[src/rtl/rc4_sched_pkg.sv]
`default_nettype none
// +--------------------------------------------------------------------+
// | rc4_sched_pkg : shared types and helpers for the RC4 key scheduler |
// | Revision: 1.0                                                      |
// +--------------------------------------------------------------------+
package rc4_sched_pkg;

  typedef enum logic [2:0] {
    IDLE      = 3'd0,
    RUN       = 3'd1,
    DRAIN     = 3'd2,
    FOUND     = 3'd3,
    EXHAUSTED = 3'd4
  } sched_state_t;

  localparam int KEY_W_DEFAULT = 22;
  localparam int MAX_CORES     = 16;

  function automatic logic [63:0] key_space(input int unsigned key_w);
    return 64'd1 << key_w;
  endfunction

  // Dones are zero-extended to MAX_CORES so one helper covers every core count.
  function automatic logic [4:0] popcount(input logic [MAX_CORES-1:0] v);
    logic [4:0] c;
    c = '0;
    for (int i = 0; i < MAX_CORES; i++) begin
      c = c + {4'd0, v[i]};
    end
    return c;
  endfunction

endpackage
`default_nettype wire

[src/rtl/rc4_sched_pick.sv]
`default_nettype none
// +--------------------------------------------------------------------+
// | rc4_sched_pick : fixed-priority find-first-set (lowest index wins) |
// | Revision: 1.0                                                      |
// +--------------------------------------------------------------------+
module rc4_sched_pick #(
  parameter int N     = 4,
  parameter int IDX_W = (N > 1) ? $clog2(N) : 1
) (
  input  logic [N-1:0]     req_i,
  output logic             any_o,
  output logic [N-1:0]     onehot_o,
  output logic [IDX_W-1:0] idx_o
);

  always_comb begin
    any_o    = |req_i;
    onehot_o = '0;
    idx_o    = '0;
    // Scan downward so the last hit written is the lowest set bit.
    for (int i = N - 1; i >= 0; i--) begin
      if (req_i[i]) begin
        onehot_o    = '0;
        onehot_o[i] = 1'b1;
        idx_o       = IDX_W'(i);
      end
    end
  end

endmodule
`default_nettype wire

[src/rtl/rc4_search_scheduler.sv]
`default_nettype none
// +--------------------------------------------------------------------+
// | rc4_search_scheduler : shares the RC4 key space among decrypt cores |
// | Revision: 1.0                                                      |
// +--------------------------------------------------------------------+
module rc4_search_scheduler
  import rc4_sched_pkg::*;
#(
  parameter int NUM_CORES = 4,
  parameter int KEY_W     = KEY_W_DEFAULT
) (
  input  logic                       clk_i,
  input  logic                       rst_ni,
  input  logic                       start_i,
  input  logic [NUM_CORES-1:0]       core_done_i,
  input  logic [NUM_CORES-1:0]       core_valid_i,
  output logic [NUM_CORES-1:0]       core_start_o,
  output logic [NUM_CORES*KEY_W-1:0] core_key_o,
  output logic                       core_abort_o,
  output logic                       busy_o,
  output logic                       found_o,
  output logic                       exhausted_o,
  output logic [KEY_W-1:0]           key_found_o,
  output logic [KEY_W:0]             keys_tried_o
);

  localparam int             IDX_W     = (NUM_CORES > 1) ? $clog2(NUM_CORES) : 1;
  localparam logic [KEY_W:0] KEY_SPACE = (KEY_W + 1)'(key_space(KEY_W));

  sched_state_t                         state_q, state_d;
  logic [KEY_W:0]                       next_key_q, next_key_d;
  logic [NUM_CORES-1:0]                 core_busy_q, core_busy_d;
  logic [NUM_CORES-1:0][KEY_W-1:0]      core_key_q, core_key_d;
  logic [NUM_CORES-1:0]                 core_start_q, core_start_d;
  logic [KEY_W-1:0]                     key_found_q, key_found_d;
  logic                                 found_q, found_d;
  logic                                 exhausted_q, exhausted_d;
  logic [KEY_W:0]                       keys_tried_q, keys_tried_d;

  logic                                 searching;
  logic [NUM_CORES-1:0]                 qual_done;
  logic [NUM_CORES-1:0]                 qual_valid;
  logic [NUM_CORES-1:0]                 busy_left;
  logic [KEY_W+1:0]                     tried_sum;

  logic                                 idle_any;
  logic [NUM_CORES-1:0]                 idle_oh;
  logic [IDX_W-1:0]                     idle_idx;
  logic                                 valid_any;
  logic [NUM_CORES-1:0]                 unused_valid_oh;
  logic [IDX_W-1:0]                     valid_idx;

  assign searching  = (state_q == RUN) || (state_q == DRAIN);
  assign qual_done  = searching ? (core_done_i & core_busy_q) : '0;
  assign qual_valid = qual_done & core_valid_i;
  assign busy_left  = core_busy_q & ~qual_done;
  assign tried_sum  = {1'b0, keys_tried_q} + (KEY_W + 2)'(popcount(MAX_CORES'(qual_done)));

  // Idle selection uses the pre-completion busy vector, so a core freed this
  // cycle is only re-dispatched on the following cycle.
  rc4_sched_pick #(.N(NUM_CORES), .IDX_W(IDX_W)) u_pick_idle (
    .req_i    (~core_busy_q),
    .any_o    (idle_any),
    .onehot_o (idle_oh),
    .idx_o    (idle_idx)
  );

  rc4_sched_pick #(.N(NUM_CORES), .IDX_W(IDX_W)) u_pick_valid (
    .req_i    (qual_valid),
    .any_o    (valid_any),
    .onehot_o (unused_valid_oh),
    .idx_o    (valid_idx)
  );

  always_ff @(posedge clk_i) begin
    if (!rst_ni) begin
      state_q      <= IDLE;
      next_key_q   <= '0;
      core_busy_q  <= '0;
      core_key_q   <= '0;
      core_start_q <= '0;
      key_found_q  <= '0;
      found_q      <= 1'b0;
      exhausted_q  <= 1'b0;
      keys_tried_q <= '0;
    end else begin
      state_q      <= state_d;
      next_key_q   <= next_key_d;
      core_busy_q  <= core_busy_d;
      core_key_q   <= core_key_d;
      core_start_q <= core_start_d;
      key_found_q  <= key_found_d;
      found_q      <= found_d;
      exhausted_q  <= exhausted_d;
      keys_tried_q <= keys_tried_d;
    end
  end

  always_comb begin
    state_d      = state_q;
    next_key_d   = next_key_q;
    core_busy_d  = core_busy_q;
    core_key_d   = core_key_q;
    core_start_d = '0;
    key_found_d  = key_found_q;
    found_d      = found_q;
    exhausted_d  = exhausted_q;
    keys_tried_d = keys_tried_q;

    case (state_q)
      IDLE, FOUND, EXHAUSTED: begin
        if (start_i) begin
          state_d      = RUN;
          next_key_d   = '0;
          core_busy_d  = '0;
          key_found_d  = '0;
          found_d      = 1'b0;
          exhausted_d  = 1'b0;
          keys_tried_d = '0;
        end
      end

      RUN, DRAIN: begin
        keys_tried_d = (tried_sum > {1'b0, KEY_SPACE}) ? KEY_SPACE : tried_sum[KEY_W:0];
        if (valid_any) begin
          // A hit beats both dispatch and exhaustion in the same cycle.
          state_d     = FOUND;
          found_d     = 1'b1;
          key_found_d = core_key_q[valid_idx];
          core_busy_d = '0;
        end else begin
          core_busy_d = busy_left;
          if (state_q == RUN && idle_any && next_key_q < KEY_SPACE) begin
            core_start_d         = idle_oh;
            core_key_d[idle_idx] = next_key_q[KEY_W-1:0];
            core_busy_d          = busy_left | idle_oh;
            next_key_d           = next_key_q + 1'b1;
            if (next_key_d == KEY_SPACE) begin
              state_d = DRAIN;
            end
          end else if (state_q == DRAIN && busy_left == '0) begin
            state_d     = EXHAUSTED;
            exhausted_d = 1'b1;
          end
        end
      end

      default: state_d = IDLE;
    endcase
  end

  assign core_start_o = core_start_q;
  assign core_key_o   = core_key_q;
  assign core_abort_o = (state_q == FOUND) || (state_q == EXHAUSTED);
  assign busy_o       = searching;
  assign found_o      = found_q;
  assign exhausted_o  = exhausted_q;
  assign key_found_o  = key_found_q;
  assign keys_tried_o = keys_tried_q;

endmodule
`default_nettype wire

[config.mk]
export PLATFORM = asap7
export DESIGN_NAME = rc4_search_scheduler
export DESIGN_NICKNAME = d
export VERILOG_FILES = /design/src/rtl/rc4_sched_pkg.sv /design/src/rtl/rc4_sched_pick.sv /design/src/rtl/rc4_search_scheduler.sv
export SDC_FILE = /design/constraint.sdc
export NUM_CORES = 1
export LEC_CHECK = 0
export ABC_AREA = 1
export CAP_MARGIN = 20
export CORE_MARGIN = 1.5
export CORE_UTILIZATION = 25
export CORNER = TC
export DETAILED_ROUTE_END_ITERATION = 12
export DONT_BUFFER_PORTS = 1
export HOLD_SLACK_MARGIN = 8.0
export PLACE_DENSITY_LB_ADDON = 0.05
export SLEW_MARGIN = 10
export SYNTH_ARGS = -nofsm -noshare
export SYNTH_HDL_FRONTEND = slang
export SYNTH_HIERARCHICAL = 1
export SYNTH_MINIMUM_KEEP_SIZE = 0
export SYNTH_SLANG_ARGS = --single-unit
[constraint.sdc]
# times in ps, capacitances in fF
create_clock -name clk_i -period 710 [get_ports clk_i]
set_input_delay 0 -clock clk_i [delete_from_list [all_inputs] [get_ports clk_i]]
set_output_delay 0 -clock clk_i [all_outputs]
set_load 2 [all_outputs]
# Yosys cells after proc, flatten, opt, wreduce, memory -nomap -nowiden
# Cells that the tools add are included.
# W data, S select, Z words.
[classes]
n_eq_ne = 13
magnitude_cmp = 5
n_mux = 44
n_reduce_logical = 20
bitwise_logic = 10
n_addsub = 5
[ops]
columns = ["operator", "count"]
rows = [
  ["$mux W23", 4],
  ["$pmux W23 S2", 2],
  ["$bwmux W88", 1],
  ["$mux W22", 4],
  ["$bmux W22 S2", 1],
  ["$demux W22 S2", 1],
  ["$pmux W22 S2", 1],
  ["$mux W4", 8],
  ["$add A23 B4 Y24", 1],
  ["$gt A24 B23 Y1 const B", 1],
  ["$add A23 B1 Y23 const B", 1],
  ["$eq A23 B23 Y1 const B", 1],
  ["$lt A23 B23 Y1 const B", 1],
  ["$mux W2", 8],
  ["$mux W3", 5],
  ["$and A4 B4 Y4", 3],
  ["$ne A2 B2 Y1 const B", 5],
  ["$reduce_and A3 Y1", 3],
  ["$ne A4 B3 Y1 const B", 2],
  ["$not A4 Y4", 2],
  ["$pmux W4 S2", 1],
  ["$reduce_or A4 Y1", 2],
  ["$reduce_or A7 Y1", 1],
  ["$eq A3 B2 Y1 const B", 2],
  ["other kinds (23)", 36],
]
[word_totals]
word_cells = 109
reg_bits = 169
in_bits = 11

# Depth between registers and ports, before layout
# Gate-level depths: netlist of the first run.
[depth]
depth_word = 12
mapped_depth = 27
depth_no_buf = 26

# Cells and area by module
# The synthesis of the first run kept the hierarchy.
[by_module_without_submodules]
columns = ["mod", "seq_area_each_um2", "cells_per_inst", "area_per_inst_um2", "n_inst"]
rows = [
  ["rc4_search_scheduler", 49.280, 1109, 132.197, 1],
  ["rc4_sched_pick", 0.000, 13, 1.196, 2],
]

# Least setup slack after synthesis of the first run
# No wires, ideal clock.
[synth_path]
kind = "flip-flop to flip-flop"
startpoint = "register state_q[0]"
endpoint = "register keys_tried_q[10], in the netlist keys_tried_o[10]"
stages_incl_launch_ff = 26
arrival_time_ps = 607.7
setup_ps = 21.5
synth_period_minus_slack_ps = 629.2
path_buffers = 1
path_slack_ps = 80.8
required_ps = 688.5
cell_sequence = "DFFHQNx1 > INVx3 > NAND3x2 > AOI21x1 > XOR2x2 > NOR2x1 > OAI21x1 > AOI21x1 > FAx1 > INVx1 > NOR3x1 > AND2x2 > NAND2x1 > XOR2x2 > NOR2x1 > OAI21x1 > NOR2x1 > NAND2x1 > NOR2x1 > NAND2x1 > NOR2x2 > NAND3x1 > AOI21x1 > BUFx12f > NAND2x2 > AOI21x1"
[synth_between]
elab_chain_cells = 10
elab_cells_between_ends = 19
[synth_lines]
columns = ["element", "line", "rtl"]
rows = [
  ["from (decl)", "rc4_search_scheduler.sv:30", "sched_state_t state_q, state_d;"],
  ["from (signal assigned)", "rc4_search_scheduler.sv:87", "state_q <= state_d;"],
  ["$eq A3 B1 Y1 or $eq A3 B2 Y1 (tied branches)", "rc4_search_scheduler.sv:53, rc4_search_scheduler.sv:110", ""],
  ["$logic_or A1 B1 Y1", "rc4_search_scheduler.sv:53", "assign searching = (state_q == RUN) || (state_q == DRAIN);"],
  ["$mux W4", "rc4_search_scheduler.sv:54", "assign qual_done = searching ? (core_done_i & core_busy_q) : '0;"],
  ["$add A1 B1 Y2", "rc4_sched_pkg.sv:28", "c = c + {4'd0, v[i]};"],
  ["$add A2 B1 Y3", "rc4_sched_pkg.sv:28", ""],
  ["$add A3 B1 Y4", "rc4_sched_pkg.sv:28", ""],
  ["$add A23 B4 Y24", "rc4_search_scheduler.sv:57", "assign tried_sum = {1'b0, keys_tried_q} + (KEY_W + 2)'(popcount(MAX_CORES'(qual_done)));"],
  ["$gt A24 B23 Y1", "rc4_search_scheduler.sv:124", "keys_tried_d = (tried_sum > {1'b0, KEY_SPACE}) ? KEY_SPACE : tried_sum[KEY_W:0];"],
  ["$mux W23", "rc4_search_scheduler.sv:124", ""],
  ["$pmux W23 S2", "rc4_search_scheduler.sv:110", "case (state_q)"],
  ["to (signal assigned)", "rc4_search_scheduler.sv:95", "keys_tried_q <= keys_tried_d;"],
  ["to (decl)", "rc4_search_scheduler.sv:38", "logic [KEY_W:0] keys_tried_q, keys_tried_d;"],
]
# Several ways; a longest one is shown, not always the timed one.
# A chain may end at the register's enable or synchronous reset.

# Worst setup path after layout of the first run
[layout_path]
startpoint = "register state_q[0]"
endpoint = "register keys_tried_q[14], in the netlist keys_tried_o[14]"
[layout_between]
elab_chain_cells = 10
elab_cells_between_ends = 19
[layout_lines]
columns = ["element", "line", "rtl"]
rows = [
  ["$eq A3 B1 Y1 or $eq A3 B2 Y1 (tied branches)", "rc4_search_scheduler.sv:53", ""],
  ["$logic_or A1 B1 Y1 (*)", "rc4_search_scheduler.sv:53", ""],
  ["net busy_o", "rc4_search_scheduler.sv:20", "output logic busy_o,"],
  ["$mux W4 (*)", "rc4_search_scheduler.sv:54", ""],
  ["$add A1 B1 Y2", "rc4_sched_pkg.sv:28", ""],
  ["$add A2 B1 Y3", "rc4_sched_pkg.sv:28", ""],
  ["$add A3 B1 Y4 (*)", "rc4_sched_pkg.sv:28", ""],
  ["$add A23 B4 Y24 (*)", "rc4_search_scheduler.sv:57", ""],
  ["$gt A24 B23 Y1", "rc4_search_scheduler.sv:124", ""],
  ["$mux W23 (*)", "rc4_search_scheduler.sv:124", ""],
  ["$pmux W23 S2 (*)", "rc4_search_scheduler.sv:110", ""],
]
# The timed path passes the listed nets; every way through them passes the cells marked *.

==> impl_metrics.tcl, run 1 <==
set metrics [dict create \
    outcome "finished, final reports clean" \
    ys_warn_count 34 \
    synth_cells 1131 \
    dp.cells 1235 \
    power_density_nw_per_um2 6990 \
    synth_nets 1143 \
    grt_pass1_wl_mm 5.36 \
    placed_area_um2 134 \
    first_pass_iters 4 \
    rows 85 \
    avgSynthCellArea_um2 0.119 \
    synthToLayoutAreaGrowth_pct 7.00 \
    vias 9164 \
    postRouteAntennaNets 0 \
    min_period_ps 678 \
    htree_levels 4 \
    drc_errors 0 \
    max-slew-margin-rel 0.203 \
    cap_violations 0 \
    fp.dieH_um 26.2 \
    grt_max_degree 115 \
    slowest_delay_ps 75 \
    worstPathArrival_ps 748 \
    mappedNetlistArea_um2 134 \
    clock_sinks 169 \
    p_int_uw 656 \
    gp_congestion 0.541 \
    final_cells 1281 \
    start_kind "register" \
    cts_buffers 17 \
    timing.fmax_mhz 1470 \
    setup_viol 0 \
    viasPerCell 7.15 \
    netSwitchingFraction 0.347 \
    clk_pin_slew_worst_paths_ps 14 \
    sequentialPowerShare 0.357 \
    groute.usage.overall 0.0674 \
    cts_tree "done" \
    place_hpwl_mm 2.71 \
    cts_buffer_depth 2 \
    combPwrFrac 0.289 \
    min_period_over_period 0.955 \
    final_cell_area_um2 144 \
    die_area_um2 685 \
    start_util 0.253 \
    switchingPower_uw 348 \
    hp-class "input port to register" \
    critPathMaxFanout 13 \
    crit_family "simple AND/OR/NAND/NOR gates" \
    clkLatencyLatePin_ps 85 \
    worstSetupPathType "register to register" \
    worst_pin_slew_ps 255 \
    layout.nets 1110 \
    core_um2 530 \
    skew_ps 7.86 \
    cp-end-kind "register" \
    hold_viol 0 \
    wl_per_cell_um 2.97 \
    vdd_drop_max_mv 2.45 \
    chipWidth_um 26.2 \
    p_total_mw 1.00 \
    worstPathRequired_ps 780 \
    rsz0062_at_grt "no" \
    clkPwrFrac 0.354 \
    drt_iter0_drc 202 \
    cts_root_buffer "BUFx8" \
    path_buf_inv 4 \
    grt_overflow 0 \
    tns_ps 0 \
    grt_pass1_vias 8079 \
    p_leak_nw 136 \
    num_io_pins 152 \
    drive_gt1_frac 0.219 \
    slew_violations 0 \
    cp_slowest_cell "DFFHQNx2" \
    io_buffers 0 \
    n_antenna_cell 0 \
    routed_wl_mm 3.81 \
]
[per-stage QoR]
step                utilization  setup WS, ps  hold WS [ps]
global placement          0.253          41.2          15.5
floorplan                     -          80.8          23.9
CTS                       0.271          27.2          8.33
finish                    0.271          31.6          9.12
global route              0.271          1.39          14.5
detailed placement        0.253          34.0          15.4
[worst min-delay path: cells and delay by family]
family	cells	cell delay (ps)
buffers and inverters	2	80
AO/OA/AOI/OAI	1	20
[cell usage in the layout (no fill, tap or decap), types with 17 or more instances in the layout]
master and count:
OA211x2 91, OA21x2 17, DFFHQNx1 167, AO32x1 27, AO21x1 108, AND3x1 39, NOR2x1 54, AOI21x1 45
AND2x2 17, NAND2x1 166, INVx1 208, NAND2x2 24
[what timing repair did]
action | in CTS | in global routing
hold endpoints to repair | 141 | 0
hold buffers | 14 | 0
setup buffers | 0 | 0
endpoints found under the setup margin | 0 | 9
[power groups by stage]
stage	clock, mW	sequential (mW)	combinational [mW]
3_5_place_dp	0	0.367	0.290
2_1_floorplan	0	0.365	0.259
4_1_cts	0.362	0.358	0.297
6_report	0.355	0.359	0.290
3_3_place_gp	0	0.367	0.290
5_1_grt	0.372	0.360	0.312
[registers in the layout, indices dropped and copies added (netlist names)]
name / cells
key_found_o: 22
found_o: 1
keys_tried_o: 23
state_q: 3
core_busy_q: 4
core_key_o: 88
core_start_o: 4
next_key_q: 23
exhausted_o: 1
[per-layer routing]
layer  track usage  routed length, um  part of all wire
M7               0                  0                 0
M6               0                  0                 0
M5          0.0136                 95             0.025
M4          0.0309                289             0.076
M3           0.125               1720              0.45
M2           0.160               1710              0.45
[path summary, 6_finish.rpt]
| path | start | endpoint | slack [ps] | cells after the start |
|---|---|---|---|---|
| worst min register to register | found_o | found_o | 74 | 2 |
| worst max register to register | state_q[0] | keys_tried_o[14] | 32 | 27 |
| worst min-delay path | rst_ni | next_key_q[21] | 9 | 3 |
| worst max-delay path | state_q[0] | keys_tried_o[14] | 32 | 27 |
[final cells by class]
cell class,instances,area (um^2)
fillers,2418,387
multi-input cells,665,69.1
flip-flops and latches,169,49.3
inverters,218,9.74
clock buffers,25,7.16
well taps,170,4.96
repair buffers,27,2.27
clock inverters,7,1.17
(Power assumes the default switching activity.)
==> inputs of run 2 (changes only) <==
--- a/config.mk
+++ b/config.mk
@@ -7,6 +7,8 @@
 export LEC_CHECK = 0
 export ABC_AREA = 1
 export CAP_MARGIN = 20
+export CELL_PAD_IN_SITES_DETAIL_PLACEMENT = 1
+export CELL_PAD_IN_SITES_GLOBAL_PLACEMENT = 2
 export CORE_MARGIN = 1.5
 export CORE_UTILIZATION = 25
 export CORNER = TC
==> impl_metrics.tcl, run 2 (synthesis results as in run 1) <==
set metrics [dict create \
    outcome "finished, final reports clean" \
    critPathMaxFanout 13 \
    netSwitchingFraction 0.350 \
    switchingPower_uw 352 \
    mostFrequentLayoutCells "INVx1 (208), DFFHQNx1 (167), NAND2x1 (166), AO21x1 (108), OA211x2 (91)" \
    combPwrFrac 0.294 \
    endpoint "keys_tried_o[12]" \
    rsz0062_at_grt "no" \
    fp.dieH_um 26.2 \
    cts_tree "done" \
    power_density_nw_per_um2 6970 \
    chipWidth_um 26.2 \
    grt_max_degree 116 \
    clkLatencyLatePin_ps 82 \
    sequentialPowerShare 0.357 \
    cts_root_buffer "BUFx8" \
    worstReg2RegEnd "keys_tried_o[12]" \
    drive_gt1_frac 0.224 \
    grt_pass1_vias 8419 \
    vias 9150 \
    n_antenna_cell 0 \
    cp-end-kind "register" \
    worstPathRequired_ps 778 \
    timing.fmax_mhz 1490 \
    wl_m3_mm 1.82 \
    min_period_over_period 0.948 \
    hp-class "input port to register" \
    r2r_cells 26 \
    wl_per_cell_um 3.09 \
    grt_pass1_wl_mm 5.61 \
    layout.nets 1117 \
    m2_length_mm 1.77 \
    start_util 0.253 \
    drc_errors 0 \
    start_kind "register" \
    tns_ps 0 \
    max-slew-margin-rel 0.319 \
    gp_congestion 0.536 \
    slew_violations 0 \
    postCtsSetupBuffers 0 \
    setup_viol 0 \
    htree_levels 4 \
    worstSetupPathType "register to register" \
    min_period_ps 673 \
    place_hpwl_mm 2.80 \
    postRouteAntennaNets 0 \
    rr_startpoint "state_q[0]" \
    cts_buffer_depth 2 \
    p_leak_nw 138 \
    groute.usage.overall 0.0704 \
    grt_overflow 0 \
    clk_pin_slew_worst_paths_ps 14 \
    cts_buffers 17 \
    critPathLaunch "state_q[0]" \
    drt_iter0_drc 177 \
    m4_length_um 262 \
    worstPathArrival_ps 741 \
    first_pass_iters 4 \
    clkPwrFrac 0.349 \
    cap_violations 0 \
    io_buffers 0 \
    hold_viol 0 \
    vdd_drop_max_mv 1.73 \
    p_int_uw 653 \
    core_um2 530 \
    final_common_cell "INVx1" \
    routed_wl_mm 3.98 \
    clock_sinks 169 \
    rows 85 \
    p_total_mw 1.01 \
    rrSetupSlack_ps 37 \
    worst_pin_slew_ps 218 \
    die_area_um2 685 \
    viasPerCell 7.10 \
    synthToLayoutAreaGrowth_pct 7.45 \
    largest_reg_flops 88 \
    num_io_pins 152 \
    skew_ps 7.35 \
]
[run 2: changes by cell type in the layout (fill, tap and decap cells not counted)]
cell	delta
BUFx10	+3
INVx5	-2
BUFx4f	-3
BUFx3	+3
INVx6	+2
CKINVDCx5p33	-1
INVx3	+2
BUFx2	+3
[run 2: worst min-delay path by stage]
stage / startpoint / to / slack [ps] / depth (start not counted)
6_report: core_done_i[2] / keys_tried_o[1] / 14 / 5
3_3_place_gp: rst_ni / core_busy_q[0] / 23 / 1
5_1_grt: core_done_i[3] / state_q[2] / 13 / 6
4_1_cts: rst_ni / core_busy_q[2] / 9 / 3
2_1_floorplan: start_i / exhausted_o / 24 / 2
3_5_place_dp: rst_ni / core_busy_q[0] / 24 / 1
[run 2: worst max-delay path, cell delays in order, from the launching register on]
cell      delay (ps)
DFFHQNx2          75
INVx3             23
NAND3x2           18
AOI21x1           38
NOR2x1            32
OAI21x1           21
AOI21x1           17
AOI21x1           23
FAx1              30
BUFx3             32
NAND3x1           25
NOR3x1            19
NAND3x1           23
INVx1             16
NOR2x1            22
NOR3x1            24
NAND3x1           18
NOR2x1            14
NAND2x1           15
NOR2x1            12
NAND2x1           18
NOR2x2            13
NAND3x1           14
AOI21x1           14
BUFx4             52
NAND2x2           22
AOI21x1           11
[run 2: metrics by stage]
stage	setup WS (ps)	instance area (um^2)	hold slack, ps	instances	utilization
after floorplan	80.8	134	23.9	1131	-
after detailed placement	37.7	134	23.6	1238	0.253
after global routing	2.47	144	13.2	1288	0.272
after global placement	41.8	134	23.0	1238	0.253
final	37.1	144	13.7	1288	0.272
after CTS	27.5	144	9.13	1285	0.271
[run 2: timing repair]
action	in CTS	in global routing
hold endpoints to repair	137	27
setup endpoints to repair	0	10
hold buffers	15	2
[run 2: area by class of cell]
cell class / instances / area [um^2]
flip-flops and latches: 169 / 49.3
inverters: 218 / 9.74
fillers: 2796 / 386
repair buffers: 34 / 3.19
well taps: 170 / 4.96
multi-input cells: 665 / 69.1
clock buffers: 24 / 6.98
clock inverters: 8 / 1.02
[run 2: power groups by stage]
stage / combinational, mW / clock (mW) / sequential (mW)
final: 0.296 / 0.351 / 0.359
after floorplan: 0.259 / 0 / 0.365
after CTS: 0.302 / 0.358 / 0.359
after global routing: 0.316 / 0.368 / 0.361
after detailed placement: 0.294 / 0 / 0.368
after global placement: 0.296 / 0 / 0.368
[run 2: metal layers]
layer | GRT usage | part of all wire
M2 | 0.163 | 0.45
M3 | 0.135 | 0.46
M5 | 0.0181 | 0.030
M6 | 0 | 0
M4 | 0.0284 | 0.066
M7 | 0 | 0
==> inputs of run 3 (changes only) <==
--- a/config.mk
+++ b/config.mk
@@ -6,7 +6,6 @@
 export NUM_CORES = 1
 export LEC_CHECK = 0
 export ABC_AREA = 1
-export CAP_MARGIN = 20
 export CELL_PAD_IN_SITES_DETAIL_PLACEMENT = 1
 export CELL_PAD_IN_SITES_GLOBAL_PLACEMENT = 2
 export CORE_MARGIN = 1.5
@@ -15,7 +14,7 @@
 export DETAILED_ROUTE_END_ITERATION = 12
 export DONT_BUFFER_PORTS = 1
 export HOLD_SLACK_MARGIN = 8.0
-export PLACE_DENSITY_LB_ADDON = 0.05
+export PLACE_DENSITY_LB_ADDON = 0.1
 export SLEW_MARGIN = 10
 export SYNTH_ARGS = -nofsm -noshare
 export SYNTH_HDL_FRONTEND = slang
==> impl_metrics.tcl, run 3 (synthesis results as in run 1) <==
set metrics [dict create \
    cp-end-kind "register" \
    power_density_nw_per_um2 6850 \
    dp.cells 1237 \
    worstPathRequired_ps 780 \
    worstSetupPathType "register to register" \
    place_hpwl_mm 2.75 \
    grt_overflow 0 \
    min_period_ps 679 \
    postRouteAntennaNets 0 \
    grt_pass1_vias 8576 \
    worstPathArrival_ps 750 \
    io_buffers 0 \
    worstReg2RegEnd "keys_tried_o[13]" \
    cts_root_buffer "BUFx8" \
    setup_slack_ps 30.6 \
    drive_gt1_frac 0.223 \
    chipWidth_um 26.2 \
    setup_viol 0 \
    worst_pin_slew_ps 217 \
    final_cells 1290 \
    p_leak_nw 137 \
    tns_ps 0 \
    fp.dieH_um 26.2 \
    mostFrequentLayoutCells "INVx1 (208), DFFHQNx1 (169), NAND2x1 (166), AO21x1 (108), OA211x2 (91)" \
    cp_slowest_cell "DFFHQNx1" \
    rows 85 \
    clock_sinks 169 \
    r2r_cells 27 \
    wl_per_cell_um 3.04 \
    timing.fmax_mhz 1470 \
    core_um2 530 \
    start_kind "register" \
    first_pass_iters 4 \
    largest_reg_flops 88 \
    min_period_over_period 0.957 \
    post-place-ws_ps 39.9 \
    worstHoldPathCells 2 \
    grt_max_degree 121 \
    drc_errors 0 \
    htree_levels 4 \
    rr_startpoint "state_q[1]" \
    cts_tree "done" \
    rsz0062_at_grt "no" \
    die_area_um2 685 \
    vias 9177 \
    synthToLayoutAreaGrowth_pct 7.29 \
    viasPerCell 7.11 \
    slew_violations 0 \
    max-slew-margin-rel 0.322 \
    hp-class "input port to register" \
    cap_violations 0 \
    critPathMaxFanout 13 \
    groute.usage.overall 0.0692 \
    hp-start "rst_ni" \
    clkLatencyLatePin_ps 84 \
    routed_wl_mm 3.92 \
    num_io_pins 152 \
    whs_endpoint "key_found_o[1]" \
    start_util 0.253 \
    hold_viol 0 \
    fillers 2764 \
    final_common_cell "INVx1" \
    cts_buffer_depth 2 \
    cts_buffers 17 \
    slowest_delay_ps 79 \
    outcome "finished, final reports clean" \
    vdd_drop_max_mv 1.79 \
    clk_pin_slew_worst_paths_ps 17 \
    skew_ps 8.69 \
    fin_util 0.272 \
    gp_congestion 0.542 \
    layout.nets 1119 \
    n_antenna_cell 0 \
    rrSetupSlack_ps 31 \
    grt_pass1_wl_mm 5.51 \
    drt_iter0_drc 182 \
]
run 3: changes by cell type in the layout (fill, tap and decap cells not counted), moves of 2 or more:
cell / delta
INVx6: +4
DFFHQNx2: -2
DFFHQNx1: +2
BUFx10: -2
BUFx6f: +2
run 3: power breakdown:
| group | total [mW] | leakage (nW) | internal, mW | switching (mW) |
|---|---|---|---|---|
| clock | 0.332 | 11.2 | 0.192 | 0.141 |
| combinational | 0.297 | 88.9 | 0.0985 | 0.198 |
| sequential | 0.358 | 37.1 | 0.338 | 0.0200 |
| total | 0.987 | 137 | 0.628 | 0.358 |
run 3: worst max path at each step:
| stage | from | end |
|---|---|---|
| 2_1_floorplan | state_q[0] | keys_tried_o[10] |
| 3_3_place_gp | state_q[0] | keys_tried_o[8] |
| 3_5_place_dp | state_q[0] | keys_tried_o[8] |
| 4_1_cts | state_q[1] | keys_tried_o[18] |
| 5_1_grt | state_q[1] | keys_tried_o[18] |
| 6_report | state_q[1] | keys_tried_o[13] |
run 3: critical path: cells and delay by family, from the launching register on:
family                   cells  cell delay, ps
AO/OA/AOI/OAI                5              77
adder cells (fa/ha/maj)      1              33
buffers and inverters        4             128
flip-flops                   1              79
AND/OR/NAND/NOR             17             336
run 3: metal layers:
metal	wire length (um)	GRT usage	vias to the layer above
M4	287	0.0308	95
M1	-	-	3601
M3	1770	0.132	333
M6	0	0	0
M2	1760	0.160	5148
M7	0	0	-
M5	95	0.0145	0
run 3: final cells by class:
| class | count | area [um^2] | share of cell area |
|---|---|---|---|
| flip-flops and latches | 169 | 49.3 | 0.342 |
| clock inverters | 12 | 1.52 | 0.0105 |
| inverters | 218 | 9.74 | 0.0676 |
| clock buffers | 20 | 6.02 | 0.0418 |
| multi-input cells | 665 | 69.1 | 0.479 |
| repair buffers | 36 | 3.47 | 0.0241 |
| well taps | 170 | 4.96 | 0.0344 |
run 3: what timing repair did:
| item | in CTS | in global routing |
|---|---|---|
| setup buffers | 0 | 3 |
| endpoints found under the setup margin | 0 | 11 |
| endpoints found under the hold margin | 136 | 24 |
| hold buffers | 15 | 2 |
run 3: stage by stage:
step,hold WS (ps),total power [mW],area [um^2]
2_1_floorplan,23.9,0.624,134
3_3_place_gp,15.4,0.662,134
3_5_place_dp,16.1,0.663,134
4_1_cts,8.15,1.00,143
5_1_grt,12.4,1.03,144
6_report,14.5,0.987,144
